This run uses the IHP SG13G2 PDK with a modified .lib file. The gates' delay, capacitance and power values were changed, so the results differ from those of the original IHP SG13G2. The other PDK files (.lef, .gds, wire RC) are unchanged.

<file path="config.mk">
export PLATFORM = ihp-sg13g2
export DESIGN_NAME = inst_prefetch_queue
export DESIGN_NICKNAME = d
export VERILOG_FILES = /design/src/rtl/cpu_pkg.sv /design/src/rtl/fifo_sync.sv /design/src/rtl/inst_prefetch_queue.sv
export SDC_FILE = /design/constraint.sdc
export NUM_CORES = 1
export LEC_CHECK = 0
export BUFFER_PORTS_ARGS = -buffer_cell sg13g2_buf_2
export CAP_MARGIN = 10
export CORE_MARGIN = 35
export CORE_UTILIZATION = 34
export CTS_BUF_LIST = sg13g2_buf_4 sg13g2_buf_8
export CTS_CLUSTER_SIZE = 4
export DETAILED_ROUTE_END_ITERATION = 8
export LIB_FILES = /design/modified/sg13g2_stdcell_typ_1p20V_25C.lib
export SLEW_MARGIN = 20
export SYNTH_ARGS = -nofsm -noshare
export SYNTH_HDL_FRONTEND = slang
export SYNTH_HIERARCHICAL = 1
export SYNTH_SLANG_ARGS = --single-unit
</file>
<file path="constraint.sdc">
create_clock -name clk -period 1.3 [get_ports clk]
set_input_delay 0.195 -clock clk [delete_from_list [all_inputs] [get_ports clk]]
set_output_delay 0.195 -clock clk [all_outputs]
set_load 0.01 [all_outputs]
</file>
<file path="src/rtl/cpu_pkg.sv">
// Shared definitions for the instruction fetch front end: FSM encoding,
// the NOP word handed to IF/ID when nothing is queued, and the PC step.
package cpu_pkg;

  typedef enum logic [1:0] {
    ST_IDLE  = 2'd0,
    ST_REQ   = 2'd1,
    ST_DRAIN = 2'd2
  } state_e;

  localparam logic [31:0] NOP_WORD = 32'h0;
  localparam logic [31:0] PC_STEP  = 32'd4;

  // Fetch addresses are always word aligned.
  function automatic logic [31:0] word_align(input logic [31:0] addr);
    return addr & ~32'h3;
  endfunction

endpackage

</file>
<file path="src/rtl/fifo_sync.sv">
// Synchronous circular-buffer FIFO with push/pop/flush and occupancy outputs.
// Read data is the raw head slot; the consumer gates it with empty_o.
module fifo_sync #(
  parameter int unsigned WIDTH = 64,
  parameter int unsigned DEPTH = 4
) (
  input  logic                   clk,
  input  logic                   reset,
  input  logic                   push_i,
  input  logic                   pop_i,
  input  logic                   flush_i,
  input  logic [WIDTH-1:0]       wdata_i,
  output logic [WIDTH-1:0]       rdata_o,
  output logic [$clog2(DEPTH):0] count_o,
  output logic                   full_o,
  output logic                   empty_o
);

  localparam int unsigned AW = $clog2(DEPTH);

  logic [WIDTH-1:0] mem_q [DEPTH];
  logic [AW-1:0]    rd_ptr_q;
  logic [AW-1:0]    wr_ptr_q;
  logic [AW:0]      count_q;
  logic             do_push;
  logic             do_pop;

  assign full_o  = (count_q == (AW+1)'(DEPTH));
  assign empty_o = (count_q == '0);
  assign count_o = count_q;
  assign rdata_o = mem_q[rd_ptr_q];

  // A push into a full buffer is accepted only when the head leaves the same cycle.
  assign do_pop  = pop_i && !empty_o;
  assign do_push = push_i && (!full_o || do_pop);

  always_ff @(posedge clk) begin
    if (reset || flush_i) begin
      rd_ptr_q <= '0;
      wr_ptr_q <= '0;
      count_q  <= '0;
    end else begin
      if (do_push) wr_ptr_q <= wr_ptr_q + 1'b1;
      if (do_pop)  rd_ptr_q <= rd_ptr_q + 1'b1;
      if (do_push && !do_pop) begin
        count_q <= count_q + 1'b1;
      end else if (do_pop && !do_push) begin
        count_q <= count_q - 1'b1;
      end
    end
  end

  always_ff @(posedge clk) begin
    if (do_push && !flush_i) mem_q[wr_ptr_q] <= wdata_i;
  end

endmodule

</file>
<file path="src/rtl/inst_prefetch_queue.sv">
// Instruction prefetch queue: owns the fetch PC, runs one memory request at a
// time and buffers fetched words with their PC+4 for the IF/ID register.
module inst_prefetch_queue
  import cpu_pkg::*;
#(
  parameter int unsigned DEPTH    = 4,
  parameter logic [31:0] RESET_PC = 32'h0000_0000
) (
  input  logic        clk,
  input  logic        reset,
  output logic        mem_req,
  output logic [31:0] mem_addr,
  input  logic        mem_ack,
  input  logic [31:0] mem_rdata,
  input  logic        redirect,
  input  logic [31:0] redirect_pc,
  input  logic        hold,
  output logic        inst_valid,
  output logic [31:0] inst,
  output logic [31:0] inst_pc4,
  output state_e      dbg_state
);

  localparam int unsigned CW = $clog2(DEPTH) + 1;

  // Handshakes: mem_req/mem_addr stay stable until the cycle mem_ack is seen,
  // which completes the request. inst_valid offers the head entry, which is
  // consumed on any clock where inst_valid=1, hold=0 and redirect=0.
  state_e      state_q;
  logic [31:0] fetch_pc_q;
  logic [31:0] pend_pc_q;

  logic [31:0]   target_pc;
  logic [31:0]   pc_plus4;
  logic          push;
  logic          pop;
  logic          slot_free;
  logic [CW-1:0] count;
  logic [CW-1:0] count_after;
  logic          full;
  logic          empty;
  logic [63:0]   head;

  assign target_pc   = word_align(redirect_pc);
  assign pc_plus4    = fetch_pc_q + PC_STEP;
  assign pop         = !empty && !hold && !redirect;
  assign push        = (state_q == ST_REQ) && mem_ack && !redirect && (!full || pop);
  assign count_after = count + CW'(push) - CW'(pop);
  assign slot_free   = (count_after < CW'(DEPTH));

  fifo_sync #(
    .WIDTH (64),
    .DEPTH (DEPTH)
  ) u_fifo (
    .clk     (clk),
    .reset   (reset),
    .push_i  (push),
    .pop_i   (pop),
    .flush_i (redirect),
    .wdata_i ({pc_plus4, mem_rdata}),
    .rdata_o (head),
    .count_o (count),
    .full_o  (full),
    .empty_o (empty)
  );

  // In DRAIN fetch_pc_q still holds the squashed address; the redirect target
  // waits in pend_pc_q until the outstanding request completes.
  always_ff @(posedge clk) begin
    if (reset) begin
      state_q    <= ST_IDLE;
      fetch_pc_q <= RESET_PC;
      pend_pc_q  <= RESET_PC;
    end else begin
      case (state_q)
        ST_IDLE: begin
          if (redirect) fetch_pc_q <= target_pc;
          if (redirect || slot_free) state_q <= ST_REQ;
        end
        ST_REQ: begin
          if (mem_ack) begin
            if (redirect) begin
              fetch_pc_q <= target_pc;
              state_q    <= ST_IDLE;
            end else begin
              fetch_pc_q <= pc_plus4;
              if (!slot_free) state_q <= ST_IDLE;
            end
          end else if (redirect) begin
            pend_pc_q <= target_pc;
            state_q   <= ST_DRAIN;
          end
        end
        ST_DRAIN: begin
          if (mem_ack) begin
            fetch_pc_q <= redirect ? target_pc : pend_pc_q;
            state_q    <= ST_IDLE;
          end else if (redirect) begin
            pend_pc_q <= target_pc;
          end
        end
        default: state_q <= ST_IDLE;
      endcase
    end
  end

  assign mem_req    = (state_q == ST_REQ) || (state_q == ST_DRAIN);
  assign mem_addr   = fetch_pc_q;
  assign inst_valid = !empty;
  assign inst       = empty ? NOP_WORD : head[31:0];
  assign inst_pc4   = empty ? 32'h0 : head[63:32];
  assign dbg_state  = state_q;

endmodule
</file>
<file path="ihp-sg13g2_excerpts/config.mk">
# From ihp-sg13g2/config.mk (excerpt)
# A value set with ?= is a default, which the design's own settings replace.
export DONT_USE_CELLS += \
sg13g2_lgcp_1 \
sg13g2_sighold \
sg13g2_slgcp_1 \
sg13g2_dfrbp_2
export CORE_MARGIN ?= 17.5
export PLACE_DENSITY ?= 0.65
export MIN_ROUTING_LAYER    ?= Metal2
export MAX_ROUTING_LAYER    ?= Metal5
</file>
<file path="ihp-sg13g2_excerpts/tech.lef">
# From ihp-sg13g2/lef/sg13g2_tech.lef (excerpt)
LAYER Metal2
  TYPE ROUTING ;
  DIRECTION VERTICAL ;
  PITCH 0.48 ;
  WIDTH 0.20 ;
END Metal2
LAYER Metal3
  TYPE ROUTING ;
  DIRECTION HORIZONTAL ;
  PITCH 0.42 ;
  WIDTH 0.20 ;
END Metal3
LAYER Metal4
  TYPE ROUTING ;
  DIRECTION VERTICAL ;
  PITCH 0.48 ;
  WIDTH 0.20 ;
END Metal4
LAYER Metal5
  TYPE ROUTING ;
  DIRECTION HORIZONTAL ;
  PITCH 0.42 ;
  WIDTH 0.20 ;
END Metal5
# From ihp-sg13g2/lef/sg13g2_stdcell.lef (excerpt)
SITE CoreSite
  CLASS CORE ;
  SIZE 0.48 BY 3.78 ;
END CoreSite
</file>
<file path="ihp-sg13g2_excerpts/setRC.tcl">
# From ihp-sg13g2/setRC.tcl (excerpt)
# Resistance in kohm and capacitance in pF, per um of wire. Final timing uses extracted values instead.
set_layer_rc -layer Metal2 -resistance 2.53519E-03 -capacitance 1.69121E-04
set_layer_rc -layer Metal3 -resistance 1.54329E-03 -capacitance 1.82832E-04
set_layer_rc -layer Metal4 -resistance 6.31424E-04 -capacitance 1.66454E-04
set_layer_rc -layer Metal5 -resistance 6.84051E-04 -capacitance 8.57431E-05
set_wire_rc -signal -resistance 2.07259E-03 -capacitance 1.73072E-04
set_wire_rc -clock -resistance 2.48603E-03 -capacitance 1.44812E-04
</file>
<file path="ihp-sg13g2_excerpts/modified/cells.lib">
/* modified .lib (not the original values) */
/* Excerpt of the modified library that the flow read. It holds, for a selection of cell families,
   the type with the most instances after synthesis of the first run. It also covers part of the
   worst setup path after synthesis of the first run. Delay tables are given for some arcs of that
   path, cut to the rows and columns near its slews and loads. Of an arc's conditions, only those
   that set its delay on the path are kept. Further tables are examples, with their first few index
   points only. Everything else is left out. */
/* /design/modified/sg13g2_stdcell_typ_1p20V_25C.lib (modified) */
library (sg13g2_stdcell_typ_1p20V_25C) {
  delay_model : table_lookup;
  capacitive_load_unit (1,pf);
  leakage_power_unit : "1pW";
  time_unit : "1ns";
  voltage_unit : "1V";
  nom_voltage : 1.2;
  power_lut_template (POWER_7x7ds1) {
    variable_1 : input_transition_time;
    variable_2 : total_output_net_capacitance;
  }
  lu_table_template (TIMING_DELAY_7x7ds1) {
    variable_1 : input_net_transition;
    variable_2 : total_output_net_capacitance;
  }
  power_lut_template (passive_POWER_7x1ds1) {
    variable_1 : input_transition_time;
  }
  cell (sg13g2_a21oi_1) {
    area : 9.072;
    cell_leakage_power : 106.464;
    pin (Y) {
      direction : "output";
      function : "!((A1*A2)+B1)";
      timing () {
        related_pin : "A1";
        timing_sense : negative_unate;
        timing_type : combinational;
        cell_rise (TIMING_DELAY_7x7ds1) {
          index_1 ("0.0186, 0.0966, 0.174");
          index_2 ("0.001, 0.0234, 0.039");
          values ( \
            "0.0258006, 0.0982867, 0.147805", \
            "0.0399563, 0.116139, 0.16589", \
            "0.0477051, 0.131149, 0.181533" \
          );
        }
      }
      internal_power () {
        related_pin : "B1";
        rise_power (POWER_7x7ds1) {
          index_1 ("0.0186, 0.0966, 0.174");
          index_2 ("0.001, 0.0234");
          values ( \
            "0.00321898, 0.00386123", \
            "0.00313366, 0.00350401", \
            "0.0033547, 0.00339413" \
          );
        }
      }
    }
    pin (A1) {
      direction : "input";
      capacitance : 0.00328517;
      rise_capacitance : 0.00325465;
      fall_capacitance : 0.00331569;
    }
    pin (A2) {
      direction : "input";
      capacitance : 0.00332394;
      rise_capacitance : 0.00337444;
      fall_capacitance : 0.00327344;
    }
    pin (B1) {
      direction : "input";
      capacitance : 0.00313734;
      rise_capacitance : 0.00321419;
      fall_capacitance : 0.00306049;
    }
  }
  cell (sg13g2_and2_1) {
    area : 9.072;
    cell_leakage_power : 209.167;
    pin (X) {
      direction : "output";
      function : "(A*B)";
      timing () {
        related_pin : "A";
        timing_sense : positive_unate;
        timing_type : combinational;
        cell_rise (TIMING_DELAY_7x7ds1) {
          index_1 ("0.0186, 0.0966");
          index_2 ("0.001, 0.0234");
          values ( \
            "0.0616567, 0.125626", \
            "0.0915931, 0.156468" \
          );
        }
      }
    }
    pin (A) {
      direction : "input";
      capacitance : 0.00190692;
      rise_capacitance : 0.00190828;
      fall_capacitance : 0.00190556;
    }
    pin (B) {
      direction : "input";
      capacitance : 0.00190209;
      rise_capacitance : 0.00194212;
      fall_capacitance : 0.00186206;
    }
  }
  cell (sg13g2_buf_1) {
    area : 7.2576;
    cell_leakage_power : 113.627;
    pin (X) {
      direction : "output";
      function : "A";
    }
    pin (A) {
      direction : "input";
      capacitance : 0.00199178;
      rise_capacitance : 0.0020176;
      fall_capacitance : 0.00196596;
    }
  }
  cell (sg13g2_buf_16) {
    area : 45.36;
    pin (X) {
      direction : "output";
      function : "A";
      timing () {
        related_pin : "A";
        timing_sense : positive_unate;
        timing_type : combinational;
        cell_rise (TIMING_DELAY_7x7ds1) {
          index_1 ("0.0186, 0.0966");
          index_2 ("0.001, 0.3744");
          values ( \
            "0.0554099, 0.128643", \
            "0.0926739, 0.167088" \
          );
        }
      }
    }
    pin (A) {
      direction : "input";
      capacitance : 0.0150039;
      rise_capacitance : 0.0152555;
      fall_capacitance : 0.0147523;
    }
  }
  cell (sg13g2_dfrbpq_1) {
    area : 48.9888;
    cell_leakage_power : 428.833;
    pin (Q) {
      direction : "output";
      function : "IQ";
      timing () {
        related_pin : "CLK";
        timing_sense : non_unate;
        timing_type : rising_edge;
        cell_rise (TIMING_DELAY_7x7ds1) {
          index_1 ("0.0186, 0.0966");
          index_2 ("0.001, 0.0234, 0.039");
          values ( \
            "0.109418, 0.155089, 0.18541", \
            "0.135718, 0.181791, 0.212194" \
          );
        }
      }
    }
    pin (CLK) {
      direction : "input";
      capacitance : 0.00285277;
      rise_capacitance : 0.00305843;
      fall_capacitance : 0.00261283;
      internal_power () {
        rise_power (passive_POWER_7x1ds1) {
          index_1 ("0.0186, 0.0966");
          values ( \
            "0.0128143, 0.0123662" \
          );
        }
      }
    }
    pin (D) {
      direction : "input";
      capacitance : 0.00146221;
      rise_capacitance : 0.00145182;
      fall_capacitance : 0.00147261;
    }
    pin (RESET_B) {
      direction : "input";
      capacitance : 0.00523926;
      rise_capacitance : 0.00524949;
      fall_capacitance : 0.00523073;
    }
    ff (IQ,IQN) {
      clear : "RESET_B'";
      clocked_on : "CLK";
      next_state : "D";
    }
  }
  cell (sg13g2_inv_1) {
    area : 5.4432;
    cell_leakage_power : 66.7834;
    pin (Y) {
      direction : "output";
      function : "!(A)";
      timing () {
        related_pin : "A";
        timing_sense : negative_unate;
        timing_type : combinational;
        cell_rise (TIMING_DELAY_7x7ds1) {
          index_1 ("0.0186, 0.0966");
          index_2 ("0.001, 0.0234");
          values ( \
            "0.0119275, 0.0492402", \
            "0.0231034, 0.0738798" \
          );
        }
      }
    }
    pin (A) {
      direction : "input";
      capacitance : 0.0028101;
      rise_capacitance : 0.00286082;
      fall_capacitance : 0.0027594;
    }
  }
  cell (sg13g2_mux2_1) {
    area : 18.144;
    cell_leakage_power : 270.973;
    pin (X) {
      direction : "output";
      function : "(!S*A0)+(S*A1)";
      timing () {
        related_pin : "S";
        timing_sense : negative_unate;
        timing_type : combinational;
        when : "(A0 * !A1)";
        cell_rise (TIMING_DELAY_7x7ds1) {
          index_1 ("0.0186, 0.0966, 0.174");
          index_2 ("0.001, 0.0234, 0.039");
          values ( \
            "0.0866715, 0.138603, 0.171365", \
            "0.111647, 0.163657, 0.19643", \
            "0.12718, 0.17917, 0.211883" \
          );
        }
      }
      internal_power () {
        related_pin : "S";
        rise_power (POWER_7x7ds1) {
          index_1 ("0.0186, 0.0966");
          index_2 ("0.001, 0.0234");
          values ( \
            "0.0117998, 0.0122946", \
            "0.0116811, 0.0121507" \
          );
        }
      }
    }
    pin (A0) {
      direction : "input";
      capacitance : 0.00219663;
      rise_capacitance : 0.00223018;
      fall_capacitance : 0.00216308;
    }
    pin (A1) {
      direction : "input";
      capacitance : 0.00227884;
      rise_capacitance : 0.00231225;
      fall_capacitance : 0.00224543;
    }
    pin (S) {
      direction : "input";
      capacitance : 0.00398974;
      rise_capacitance : 0.00402631;
      fall_capacitance : 0.00395318;
    }
  }
  cell (sg13g2_nand2_1) {
    area : 7.2576;
    cell_leakage_power : 117.806;
    pin (Y) {
      direction : "output";
      function : "!(A*B)";
    }
    pin (A) {
      direction : "input";
      capacitance : 0.00279935;
      rise_capacitance : 0.00283981;
      fall_capacitance : 0.00275889;
    }
    pin (B) {
      direction : "input";
      capacitance : 0.00288878;
      rise_capacitance : 0.00300315;
      fall_capacitance : 0.00277439;
    }
  }
  cell (sg13g2_nand2b_1) {
    area : 9.072;
    pin (Y) {
      direction : "output";
      function : "!(!A_N*B)";
      timing () {
        related_pin : "A_N";
        timing_sense : positive_unate;
        timing_type : combinational;
        cell_rise (TIMING_DELAY_7x7ds1) {
          index_1 ("0.0186, 0.0966, 0.174");
          index_2 ("0.001, 0.0234");
          values ( \
            "0.0500063, 0.11286", \
            "0.0820235, 0.145426", \
            "0.102216, 0.166198" \
          );
        }
      }
    }
    pin (A_N) {
      direction : "input";
      capacitance : 0.00217491;
      rise_capacitance : 0.00220394;
      fall_capacitance : 0.00214589;
    }
    pin (B) {
      direction : "input";
      capacitance : 0.00293461;
      rise_capacitance : 0.0030494;
      fall_capacitance : 0.00281983;
    }
  }
  cell (sg13g2_nor2b_1) {
    area : 9.072;
    cell_leakage_power : 177.151;
    pin (Y) {
      direction : "output";
      function : "!(A+!B_N)";
    }
    pin (A) {
      direction : "input";
      capacitance : 0.00233878;
      rise_capacitance : 0.0023979;
      fall_capacitance : 0.00227966;
    }
    pin (B_N) {
      direction : "input";
      capacitance : 0.00181274;
      rise_capacitance : 0.0018369;
      fall_capacitance : 0.00178859;
    }
  }
  cell (sg13g2_nor3_1) {
    area : 9.072;
    pin (Y) {
      direction : "output";
      function : "!(A+B+C)";
      timing () {
        related_pin : "B";
        timing_sense : negative_unate;
        timing_type : combinational;
        cell_fall (TIMING_DELAY_7x7ds1) {
          index_1 ("0.0186, 0.0966");
          index_2 ("0.001, 0.0234, 0.039");
          values ( \
            "0.0199729, 0.0560718, 0.0804146", \
            "0.0405371, 0.0900929, 0.116232" \
          );
        }
      }
    }
    pin (A) {
      direction : "input";
      capacitance : 0.00240878;
      rise_capacitance : 0.0023761;
      fall_capacitance : 0.00244146;
    }
    pin (B) {
      direction : "input";
      capacitance : 0.00241781;
      rise_capacitance : 0.00241012;
      fall_capacitance : 0.0024255;
    }
    pin (C) {
      direction : "input";
      capacitance : 0.00231901;
      rise_capacitance : 0.00238094;
      fall_capacitance : 0.00225707;
    }
  }
  cell (sg13g2_o21ai_1) {
    area : 9.072;
    cell_leakage_power : 106.378;
    pin (Y) {
      direction : "output";
      function : "!((A1+A2)*B1)";
      timing () {
        related_pin : "A1";
        timing_sense : negative_unate;
        timing_type : combinational;
        cell_rise (TIMING_DELAY_7x7ds1) {
          index_1 ("0.0186, 0.0966, 0.174");
          index_2 ("0.001, 0.0234, 0.039");
          values ( \
            "0.0655047, 0.219154, 0.324364", \
            "0.0934413, 0.250911, 0.356399", \
            "0.111606, 0.27809, 0.383963" \
          );
        }
      }
    }
    pin (A1) {
      direction : "input";
      capacitance : 0.00313554;
      rise_capacitance : 0.00322169;
      fall_capacitance : 0.0030494;
    }
    pin (A2) {
      direction : "input";
      capacitance : 0.00310676;
      rise_capacitance : 0.00328061;
      fall_capacitance : 0.0029329;
    }
    pin (B1) {
      direction : "input";
      capacitance : 0.00298496;
      rise_capacitance : 0.00306865;
      fall_capacitance : 0.00290127;
    }
  }
  cell (sg13g2_or3_1) {
    area : 12.7008;
    cell_leakage_power : 102.415;
    pin (X) {
      direction : "output";
      function : "(A+B+C)";
      timing () {
        related_pin : "B";
        timing_sense : positive_unate;
        timing_type : combinational;
        cell_fall (TIMING_DELAY_7x7ds1) {
          index_1 ("0.0186, 0.0966");
          index_2 ("0.001, 0.0234, 0.039");
          values ( \
            "0.120421, 0.190908, 0.226477", \
            "0.146896, 0.217635, 0.253588" \
          );
        }
      }
    }
    pin (A) {
      direction : "input";
      capacitance : 0.00225698;
      rise_capacitance : 0.00226618;
      fall_capacitance : 0.00224778;
    }
    pin (B) {
      direction : "input";
      capacitance : 0.00219904;
      rise_capacitance : 0.00223101;
      fall_capacitance : 0.00216707;
    }
    pin (C) {
      direction : "input";
      capacitance : 0.00209068;
      rise_capacitance : 0.00217447;
      fall_capacitance : 0.0020069;
    }
  }
  cell (sg13g2_tiehi) {
    area : 7.2576;
    cell_leakage_power : 64.4534;
    pin (L_HI) {
      direction : "output";
      function : "1";
    }
  }
  cell (sg13g2_xnor2_1) {
    area : 14.5152;
    cell_leakage_power : 214.244;
    pin (Y) {
      direction : "output";
      function : "!(A^B)";
      timing () {
        related_pin : "A";
        timing_sense : non_unate;
        timing_type : combinational;
        cell_rise (TIMING_DELAY_7x7ds1) {
          index_1 ("0.0186, 0.0966, 0.174");
          index_2 ("0.001, 0.0234");
          values ( \
            "0.041885, 0.14354", \
            "0.0630921, 0.168309", \
            "0.0762663, 0.189703" \
          );
        }
      }
    }
    pin (A) {
      direction : "input";
      capacitance : 0.00483474;
      rise_capacitance : 0.00486328;
      fall_capacitance : 0.0048062;
    }
    pin (B) {
      direction : "input";
      capacitance : 0.00437595;
      rise_capacitance : 0.00439426;
      fall_capacitance : 0.00435763;
    }
  }
}
</file>
# results with the modified .lib
The excerpt's cells in the synthesized netlist of the first run
cells by type
  library cell      count  area (um^2)
  dfrbpq_1          331    16,215.3
  mux2_1            248    4,499.7
  nand2_1           91     660.4
  buf_1             81     587.9
  a21oi_1           80     725.8
  nor2b_1           69     626.0
  inv_1             60     326.6
  o21ai_1           52     471.7
  nor3_1            28     254.0
  nand2b_1          25     226.8
  xnor2_1           22     319.3
  buf_16            20     907.2
  or3_1             13     165.1
  and2_1            10     90.7
  tiehi             2      14.5
  other types (20)  293    5,362.8
  all cells         1,425  31,453.8

Cell delays on the worst setup path before layout of the first run
OpenSTA, ideal clock, no wires.

start of the path
  kind = flip-flop to flip-flop
  launch clock arrival = 0.0000 ns

arcs
  library cell  timing arc  edges         input transition (ns)  fanout  output load (pF)  arc delay (ns)  output arrival (ns)
  dfrbpq_1      CLK to Q    rise to rise  0.0000                 3       0.0205            0.1429          0.1429
  buf_16        A to X      rise to rise  0.0645                 8       0.0216            0.0814          0.2243
  nor3_1        B to Y      rise to fall  0.0214                 3       0.0064            0.0295          0.2538
  buf_1         A to X      fall to fall  0.0277                 3       0.0061            0.0684          0.3222
  or3_1         B to X      fall to fall  0.0292                 1       0.0020            0.1270          0.4492
  buf_1         A to X      fall to fall  0.0293                 4       0.0108            0.0807          0.5300
  inv_1         A to Y      fall to rise  0.0428                 1       0.0077            0.0278          0.5577
  buf_8         A to X      rise to rise  0.0252                 8       0.0195            0.0657          0.6234
  nand2b_1      A_N to Y    rise to rise  0.0234                 2       0.0053            0.0641          0.6875
  or2_1         B to X      rise to rise  0.0364                 1       0.0077            0.0748          0.7623
  buf_8         A to X      rise to rise  0.0394                 4       0.0122            0.0697          0.8319
  nand4_1       C to Y      rise to fall  0.0205                 1       0.0074            0.1256          0.9575
  buf_8         A to X      fall to fall  0.1165                 10      0.1043            0.1424          1.0999
  buf_16        A to X      fall to fall  0.0557                 10      0.0395            0.0868          1.1867
  mux2_1        S to X      fall to rise  0.0243                 1       0.0014            0.0896          1.2762

end of the path
  data arrival time = 1.2762 ns
  required time = 1.2191 ns
  path slack = -0.0571 ns

# results with the modified .lib
==> flow_summary.toml, run 1 <==
[clocking]
cts_buffer_depth = 3
insertion_delay_ns = 0.34
cts_buffers = 100
htree_levels = 4
tritoncts = "done"
cts-root-buf = "buf_8"
path_clk_slew_ns = 0.03
clock-sinks = 331

[detailed_routing]
initialDrtViolationCount = 606
drt_first_pass_iters = 5
post_drt_wl_per_cell_um = 30.2
drt-total-wl_um = 66800
num_vias = 12593
drc = 0
ant_nets = 0
vias_per_cell = 5.68

[power_and_ir_drop]
p_per_area_nw_per_um2 = 716
peakVddDrop_mv = 12.8
cellLeakagePower_nw = 3750
p_total_w = 0.0293

[critical_path]
cp-end-kind = "flop"
crit_path_max_fanout = 6
crit_slowest_cell = "or2_1"
critPathBufInv = 6
arrival_ns = 1.52
max_stage_delay_ns = 0.15
path_delay_family = "simple AND/OR/NAND/NOR gates"
reg2reg_from = "u_fifo/count_o[1]"
worst_ep_required_time_ns = 1.54
worst-setup-path-type = "reg -> reg"
r2r_slack_ns = 0.02
cp-start-kind = "flop"
crit_path_cell_trace = "nor3_2, buf_1, or3_1, inv_2, nand2b_1, or2_1, nand4_1, buf_2, buf_8, buf_4, buf_8, mux2_1"
startpoint = "u_fifo/count_o[1]"
cpMostUsedCell = "buf_8"

[timing]
rsz0062_at_grt = "true"
relSlewSlack_pct = 89.9
post-route-min-period_ns = 1.28
drv_fanout = 1
tightestPinTransition_ns = 0.253
setup-violations-final = 0
clock_skew_ns = 0.0198
max_freq_ghz = 0.782
finalCritPeriodShare_pct = 98.4
hold_viol_final = 0
maxSlewViolCount = 0
finalSetupTns_ns = 0

[synth]
ys_seq_area_share_pct = 51.6
ys_types = 35
ys_top_cells_by_area = "dfrbpq_1 52%, mux2_1 14%, mux4_1 7.8%"
yosysMostFrequentCell = "dfrbpq_1"
yosys_warnings = 4
synthTopCellsByCount = "331 x dfrbpq_1, 248 x mux2_1, 91 x nand2_1"
synth.avg_cell_area_um2 = 22.1
synth_top_area_share_pct = 51.6
synth_area_um2 = 31500
synth_top_area_cell = "dfrbpq_1"
ys_ff_latch = 331
synth_flop_cell = "dfrbpq_1"
syn_inst = 1425

[placement]
place.gp.congestion = 0.543
place_hpwl_um = 51700
portBuffers = 166
placedCellCount = 2004

[cells_and_area]
antenna_cells = 0
final_nets = 2269
syn2layout_area_growth_pct = 30.2
final_cells = 2216
nFillCells = 5153
drive_gt1_share_pct = 20.8

[global_route]
overflow = 0
busiest_layer = "Metal2"
antenna_found_initial = 0
grt_max_degree = 17
grtUsagemetal2_pct = 13.3
gr-usage-all-layers_pct = 6.09
grt_pass1_wl_um = 98800
grt_pass1_vias = 13578
gr-usage-metal4_pct = 0.0690
grt_use_metal3_pct = 11.1

[worst_hold_path]
hold_start = "reset"
hold_path.class = "in -> reg"

[die]
start_util_pct = 34.7
pin_count = 169
die_area_um2 = 140000
die-width_um = 374
core_um2 = 90700
taps = 0
core.rowCount = 79
die_height_um = 374

[status]
status = "finished with violations"
violations = "fanout limit"

[run]
maxCapViolations = 0
where the power goes:
part           switching (W)  internal (W)
logic               0.000907       0.00166
registers           0.000212        0.0170
clock network        0.00321       0.00635
state kept, by name (all words and copies together), names as in the netlist, named ones only:
| register | cells |
|---|---|
| dbg_state | 2 |
| u_fifo/wr_ptr_q | 2 |
| u_fifo/rd_ptr_q | 2 |
| u_fifo/count_o | 3 |
| mem_addr | 32 |
| pend_pc_q | 32 |
| u_fifo/mem_q | 256 |
cells in the final DEF, fill, tap and decap left out, types with 2 or more instances in the layout:
master,n
a21oi_1,79
nor2_2,2
nor2b_2,31
buf_8,199
nand2_1,91
buf_2,171
nor3_1,27
dfrbpq_1,325
nor4_1,4
nand3_1,12
mux2_2,12
nor2_1,38
nand3b_1,9
o21ai_1,52
and3_1,8
and2_1,10
xnor2_1,22
or4_1,2
a22oi_1,16
buf_4,22
nor4_2,5
and4_1,3
buf_1,123
buf_16,10
mux2_1,248
or3_1,13
dlygate4sd3_1,62
dfrbpq_2,6
xor2_1,13
a21o_1,8
a221oi_1,44
or2_1,8
nand2b_1,25
mux4_1,64
nand4_1,15
nor2b_1,38
tiehi,331
inv_1,64
logic make-up (layout without fill, tap and decap cells):
group | count (synthesis) | count (layout) | share of synthesized area, %
multiplexers | 324 | 324 | 22.8
XOR/XNOR | 35 | 35 | 1.62
flip-flops | 331 | 331 | 51.6
AND/OR/NAND/NOR | 343 | 343 | 9.85
AO/OA/AOI/OAI | 200 | 200 | 6.71
other | 2 | 331 | 0.0461
buffers and inverters | 190 | 652 | 7.40
timing repair:
| item | 4_1_cts | 5_1_grt |
|---|---|---|
| pin swaps | 1 | 15 |
| setup buffers | 7 | 28 |
| hold endpoints to repair | 47 | 82 |
| gates resized for setup | 63 | 118 |
| hold buffers | 39 | 23 |
| setup endpoints to repair | 68 | 280 |
layer usage:
| metal | part of all wire [%] | routed length, um |
|---|---|---|
| Metal2 | 49 | 33000 |
| Metal3 | 49 | 32900 |
| Metal4 | 1.5 | 1020 |
| Metal5 | 0 | 0 |
area by class of cell:
cell class	instances	area [um2]	area share, %
Sequential cell	331	16200	39.6
Multi-Input combinational cell	902	13000	31.8
Inverter	60	328	0.802
Clock buffer	113	2670	6.51
Timing Repair Buffer	474	6260	15.3
Clock inverter	5	27.2	0.0665
Tie cell	331	2400	5.87
final timing paths:
kind | end | depth (start not counted)
min | dbg_state[1] | 2
max | u_fifo/mem_q[3][10] | 12
min reg2reg | mem_addr[0] | 2
max reg2reg | u_fifo/mem_q[3][10] | 12
per-stage QoR:
step                hold WS [ns]  setup WS [ns]  util (%)  area [um2]
floorplan                  0.178        0.00295         -       33900
global placement           0.186         -0.130      39.2       35600
detailed placement         0.188         -0.135      39.2       35600
CTS                     0.000301        -0.0143      43.3       39300
global route             0.00527        -0.0605      45.1       40900
finish                    0.0445         0.0211      45.1       40900
Note: power is estimated with default switching activity, not from simulation.
==> run 2: changes to the inputs <==
==> constraint.sdc (replaced) <==
create_clock -name clk -period 1.3 [get_ports clk]
set_input_delay 0.195 -clock clk [delete_from_list [all_inputs] [get_ports clk]]
set_output_delay 0.195 -clock clk [all_outputs]
set_load 0.05 [all_outputs]
# results with the modified .lib
==> run 2 against run 1 <==
  * The flow finishes with violations (fanout limit, setup timing)
  * Combinational power up 8.2%
  * Power grew 1.1%
  * Worst hold slack lost 0.0047 ns
  * Clock skew is 0.0022 ns lower
  * Count of clock-buffer cells in the layout stayed put
  * Critical path type is now reg -> out
  * Largest cell class unchanged
  * Highest routed layer is now Metal5
==> flow_summary.toml, run 2 (synthesis results as in run 1) <==
[clocking]
path_clk_slew_ns = 0.03
cts-root-buf = "buf_8"
cts_buffers = 100
tritoncts = "done"
cts_buffer_depth = 3
insertion_delay_ns = 0.34
htree_levels = 4
clock-sinks = 331

[timing]
post-route-min-period_ns = 1.32
maxSlewViolCount = 0
clock_skew_ns = 0.0176
relSlewSlack_pct = 89.7
hold_viol_final = 0
rsz0062_at_grt = "true"
finalCritPeriodShare_pct = 101
max_freq_ghz = 0.758
tightestPinTransition_ns = 0.259
drv_fanout = 1
setup_ws_ns = -0.0186
setup-violations-final = 2
hold_slack_ns = 0.0399

[critical_path]
critPathBufInv = 4
cp-start-kind = "flop"
crit_cells = 6
worst-setup-path-type = "reg -> out"
path_delay_family = "buffers and inverters"
arrival_ns = 1.12
reg2reg_from = "u_fifo/count_o[1]"
crit_slowest_cell = "dfrbpq_2"
worst_ep_required_time_ns = 1.11
crit_end = "inst[14]"
r2r-end = "u_fifo/mem_q[1][2]"
cpMostUsedCell = "buf_8"
crit_path_max_fanout = 6
ff2ff_path_depth = 11
max_stage_delay_ns = 0.18
crit_path_cell_trace = "buf_16, buf_1, buf_8, mux4_1, nor2b_2, buf_8"
r2r_slack_ns = 0.03
cp-end-kind = "output port"

[detailed_routing]
post_drt_wl_per_cell_um = 30.4
drt-total-wl_um = 67300
drt_first_pass_iters = 4
initialDrtViolationCount = 556
vias_per_cell = 5.69
ant_nets = 0
num_vias = 12598
drc = 0

[die]
die_height_um = 374
die-width_um = 374
pin_count = 169
core.rowCount = 79
die_area_um2 = 140000
taps = 0
core_um2 = 90700
start_util_pct = 34.7

[cells_and_area]
largest_register_ffs = 256
antenna_cells = 0
final_nets = 2261
nFillCells = 5084
final_common_cell = "tiehi"
final_cells = 2213
drive_gt1_share_pct = 21.7
final_cell_mix = "331 x tiehi, 325 x dfrbpq_1, 248 x mux2_1, 226 x buf_8, 135 x buf_2"
top_register = "u_fifo/mem_q"
fin_util_pct = 45.8
syn2layout_area_growth_pct = 32.2

[power_and_ir_drop]
peakVddDrop_mv = 11.4
p_per_area_nw_per_um2 = 713
p_total_w = 0.0296
cellLeakagePower_nw = 3730

[status]
violations = "fanout limit, setup timing"
status = "finished with violations"

[global_route]
overflow = 0
grt_max_degree = 17
grt_pass1_wl_um = 99200
gr-usage-all-layers_pct = 6.09
grt_pass1_vias = 13554
antenna_found_initial = 0

[placement]
place.gp.congestion = 0.537
portBuffers = 166
placedCellCount = 2000
place_hpwl_um = 51200

[run]
maxCapViolations = 0

[worst_hold_path]
holdPathStages = 2
hold_path.class = "in -> reg"
[run 2: cell types whose count changed in the layout (fill, tap and decap cells not counted), moves of 3 or more]
cell | previous run | this run
dlygate4sd3_1 | 62 | 59
buf_8 | 199 | 226
buf_4 | 22 | 19
nor2b_1 | 38 | 13
buf_2 | 171 | 135
nor2b_2 | 31 | 56
inv_1 | 64 | 69
buf_16 | 10 | 17
[run 2: where the power goes]
group          internal [W]  switching [W]  total, W
Combinational       0.00172        0.00106   0.00278
Sequential           0.0170       0.000218    0.0172
Clock               0.00637        0.00329   0.00967
Total                0.0251        0.00456    0.0296
[run 2: worst min-delay path by stage]
stage                        startpoint                  end
after floorplan            pend_pc_q[0]          mem_addr[0]
final                             reset         dbg_state[1]
after CTS                 mem_rdata[12]  u_fifo/mem_q[3][12]
after global placement     pend_pc_q[1]          mem_addr[1]
after detailed placement   pend_pc_q[1]          mem_addr[1]
after global routing       mem_rdata[8]   u_fifo/mem_q[0][8]
[run 2: through the flow]
stage / area (um2) / setup TNS [ns] / setup WS [ns]
2_1_floorplan: 33900 / 0 / 0.00294
3_3_place_gp: 35700 / -11.17 / -0.119
3_5_place_dp: 35700 / -14.63 / -0.129
4_1_cts: 40300 / -1.45 / -0.0770
5_1_grt: 41600 / -4.40 / -0.111
6_report: 41600 / -0.0300 / -0.0186
[run 2: area by class of cell]
class                      instances  area, um2  area share [%]
clock buffer                     113       2670            6.41
clock inverter                    10       54.4           0.131
tie                              331       2400            5.78
timing repair buffer             466       6790            16.3
multi-input combinational        902      13100            31.5
inverter                          60        328           0.790
sequential                       331      16200            39.0
[run 2: worst register-to-register path, stage by stage, from the launching register on]
cell	delay (ns)
dfrbpq_2	0.13
nor3_2	0.10
or3_1	0.12
inv_2	0.02
nand2b_2	0.09
or2_1	0.14
buf_1	0.08
nand4_1	0.06
buf_4	0.14
buf_16	0.09
buf_8	0.08
mux2_2	0.13
[run 2: timing repair]
item	4_1_cts	5_1_grt
setup buffers	7	24
resized for setup	164	110
pin swaps	1	13
cloned	0	0
hold buffers	43	16
hold endpoints to repair	56	43
setup endpoints to repair	69	206
[run 2: metal layers]
metal	up-vias	GRT usage, %	routed length [um]
Metal1	6673	-	-
Metal2	5750	13.8	34300
Metal3	171	10.7	31900
Metal4	4	0.0420	1010
Metal5	-	0	61
==> run 3: changes to the inputs <==
--- a/config.mk
+++ b/config.mk
@@ -13,6 +13,7 @@
 export CTS_CLUSTER_SIZE = 4
 export DETAILED_ROUTE_END_ITERATION = 8
 export LIB_FILES = /design/modified/sg13g2_stdcell_typ_1p20V_25C.lib
+export MAX_ROUTING_LAYER = Metal4
 export SLEW_MARGIN = 20
 export SYNTH_ARGS = -nofsm -noshare
 export SYNTH_HDL_FRONTEND = slang
# results with the modified .lib
==> run 3 against run 2 <==
  * The run still ends with fanout limit, setup timing unresolved
  * Worst setup slack improved by 0.010 ns
  * Final cell count fell by 0.18%
  * Via count fell by 0.38%
  * Core utilization fell by 0.21 points
  * Wire length fell by 0.24%
  * Sequential share of layout area rose by 0.18 points
  * Clock skew barely moved
  * Register-to-register slack improved by 0.02 ns
  * Largest cell class unchanged
==> flow_summary.toml, run 3 (synthesis results as in run 1) <==
[detailed_routing]
drt-metal2-wl_um = 34400
wl_metal4_um = 877
drc = 0
initialDrtViolationCount = 565
post_drt_wl_per_cell_um = 30.4
drt_first_pass_iters = 4
vias_per_cell = 5.68
ant_nets = 0
drt-total-wl_um = 67100
num_vias = 12550
wl_metal3_um = 31800

[power_and_ir_drop]
sw_frac_of_total_pct = 15.4
peakVddDrop_mv = 11.4
p_sw_w = 0.00456
cellLeakagePower_nw = 3740
p_per_area_nw_per_um2 = 716
comb_power_share_pct = 9.4
pwr-share-seq_pct = 58.0
p_clk_share_pct = 32.6
p_int_w = 0.0251

[status]
violations = "fanout limit, setup timing"
status = "finished with violations"

[timing]
max_freq_ghz = 0.764
rsz0062_at_grt = "true"
setup_ws_ns = -0.00863
maxSlewViolCount = 0
hold_viol_final = 0
relSlewSlack_pct = 89.6
tightestPinTransition_ns = 0.260
drv_fanout = 1
post-route-min-period_ns = 1.31
finalCritPeriodShare_pct = 101
clock_skew_ns = 0.0176
setup-violations-final = 2

[critical_path]
crit_cells = 6
r2r-end = "u_fifo/mem_q[1][57]"
crit_path_max_fanout = 6
reg2reg_from = "mem_addr[16]"
crit_slowest_cell = "dfrbpq_2"
crit_path_cell_trace = "buf_16, buf_1, buf_8, mux4_1, nor2b_2, buf_8"
r2r_slack_ns = 0.05
worst_ep_required_time_ns = 1.11
ff2ff_path_depth = 6
worst-setup-path-type = "reg -> out"
arrival_ns = 1.11
cp-end-kind = "output port"
critPathBufInv = 4
cp-start-kind = "flop"
path_delay_family = "buffers and inverters"
cpMostUsedCell = "buf_8"
max_stage_delay_ns = 0.19
crit_end = "inst[14]"

[die]
die-width_um = 374
core_um2 = 90700
pin_count = 169
taps = 0
die_area_um2 = 140000
start_util_pct = 34.7
die_height_um = 374
core.rowCount = 79

[cells_and_area]
multiInputGateArea_um2 = 13100
top_register = "u_fifo/mem_q"
largest_register_ffs = 256
nFillCells = 5099
fin_area_um2 = 41400
syn2layout_area_growth_pct = 31.6
final_cell_mix = "331 x tiehi, 325 x dfrbpq_1, 248 x mux2_1, 224 x buf_8, 132 x buf_2"
final_nets = 2257
regArea_um2 = 16200
drive_gt1_share_pct = 21.5
antenna_cells = 0
final_common_cell = "tiehi"

[clocking]
tritoncts = "done"
insertion_delay_ns = 0.34
cts-root-buf = "buf_8"
cts_buffers = 100
htree_levels = 4
clock-sinks = 331
path_clk_slew_ns = 0.03
cts_buffer_depth = 3

[global_route]
overflow = 0
antenna_found_initial = 0
grt_pass1_wl_um = 99400
grt_max_degree = 17
grt_pass1_vias = 13581
gr-usage-all-layers_pct = 8.39

[run]
maxCapViolations = 0

[placement]
dpl_cell_area_um2 = 35700
place.gp.congestion = 0.667
place_hpwl_um = 51200
pre_cts_ws_ns = -0.129
portBuffers = 166

[worst_hold_path]
hold_path.class = "in -> reg"
## run 3: per-stage QoR
stage	utilization [%]	TNS [ns]	instances	power, W	hold WS [ns]
2_1_floorplan	-	0	1754	0.0191	0.178
3_3_place_gp	39.3	-11.17	2000	0.0197	0.184
3_5_place_dp	39.3	-14.63	2000	0.0198	0.194
4_1_cts	44.4	-1.45	2173	0.0296	0.000123
5_1_grt	45.6	-3.08	2209	0.0305	0.00110
6_report	45.6	-0.0126	2209	0.0296	0.0462
## run 3: routing by layer
layer,share of wire (%),global-route usage [%],up-vias
Metal4,1.3,0.0420,0
Metal1,-,-,6664
Metal3,47,10.7,147
Metal5,0,-,-
Metal2,51,13.8,5739
## run 3: area by class of cell
class / instances / share of cell area [%]
clock inverter: 10 / 0.131
inverter: 60 / 0.793
clock buffer: 113 / 6.44
tie: 331 / 5.80
timing repair buffer: 462 / 16.0
multi-input combinational: 902 / 31.7
sequential: 331 / 39.2
## run 3: power by group through the flow
stage / clock (W) / sequential (W) / combinational [W]
finish: 0.00966 / 0.0172 / 0.00277
global placement: 0 / 0.0173 / 0.00242
floorplan: 0 / 0.0174 / 0.00177
CTS: 0.00976 / 0.0172 / 0.00263
detailed placement: 0 / 0.0173 / 0.00246
global route: 0.0102 / 0.0172 / 0.00297
## run 3: repair_timing
item / in CTS / in global routing
setup endpoints to repair: 69 / 207
pin swaps: 1 / 12
setup buffers: 7 / 20
hold buffers: 43 / 16
resized for setup: 164 / 94
endpoints found under the hold margin: 56 / 42
## run 3: worst min path at each step
| stage | start | end | slack [ns] | cells past startpoint |
|---|---|---|---|---|
| after CTS | mem_rdata[12] | u_fifo/mem_q[3][12] | 0.0001 | 2 |
| after floorplan | pend_pc_q[0] | mem_addr[0] | 0.18 | 2 |
| after detailed placement | pend_pc_q[1] | mem_addr[1] | 0.19 | 2 |
| final | reset | dbg_state[1] | 0.05 | 2 |
| after global placement | pend_pc_q[1] | mem_addr[1] | 0.18 | 2 |
| after global routing | mem_rdata[19] | u_fifo/mem_q[0][19] | 0.001 | 2 |
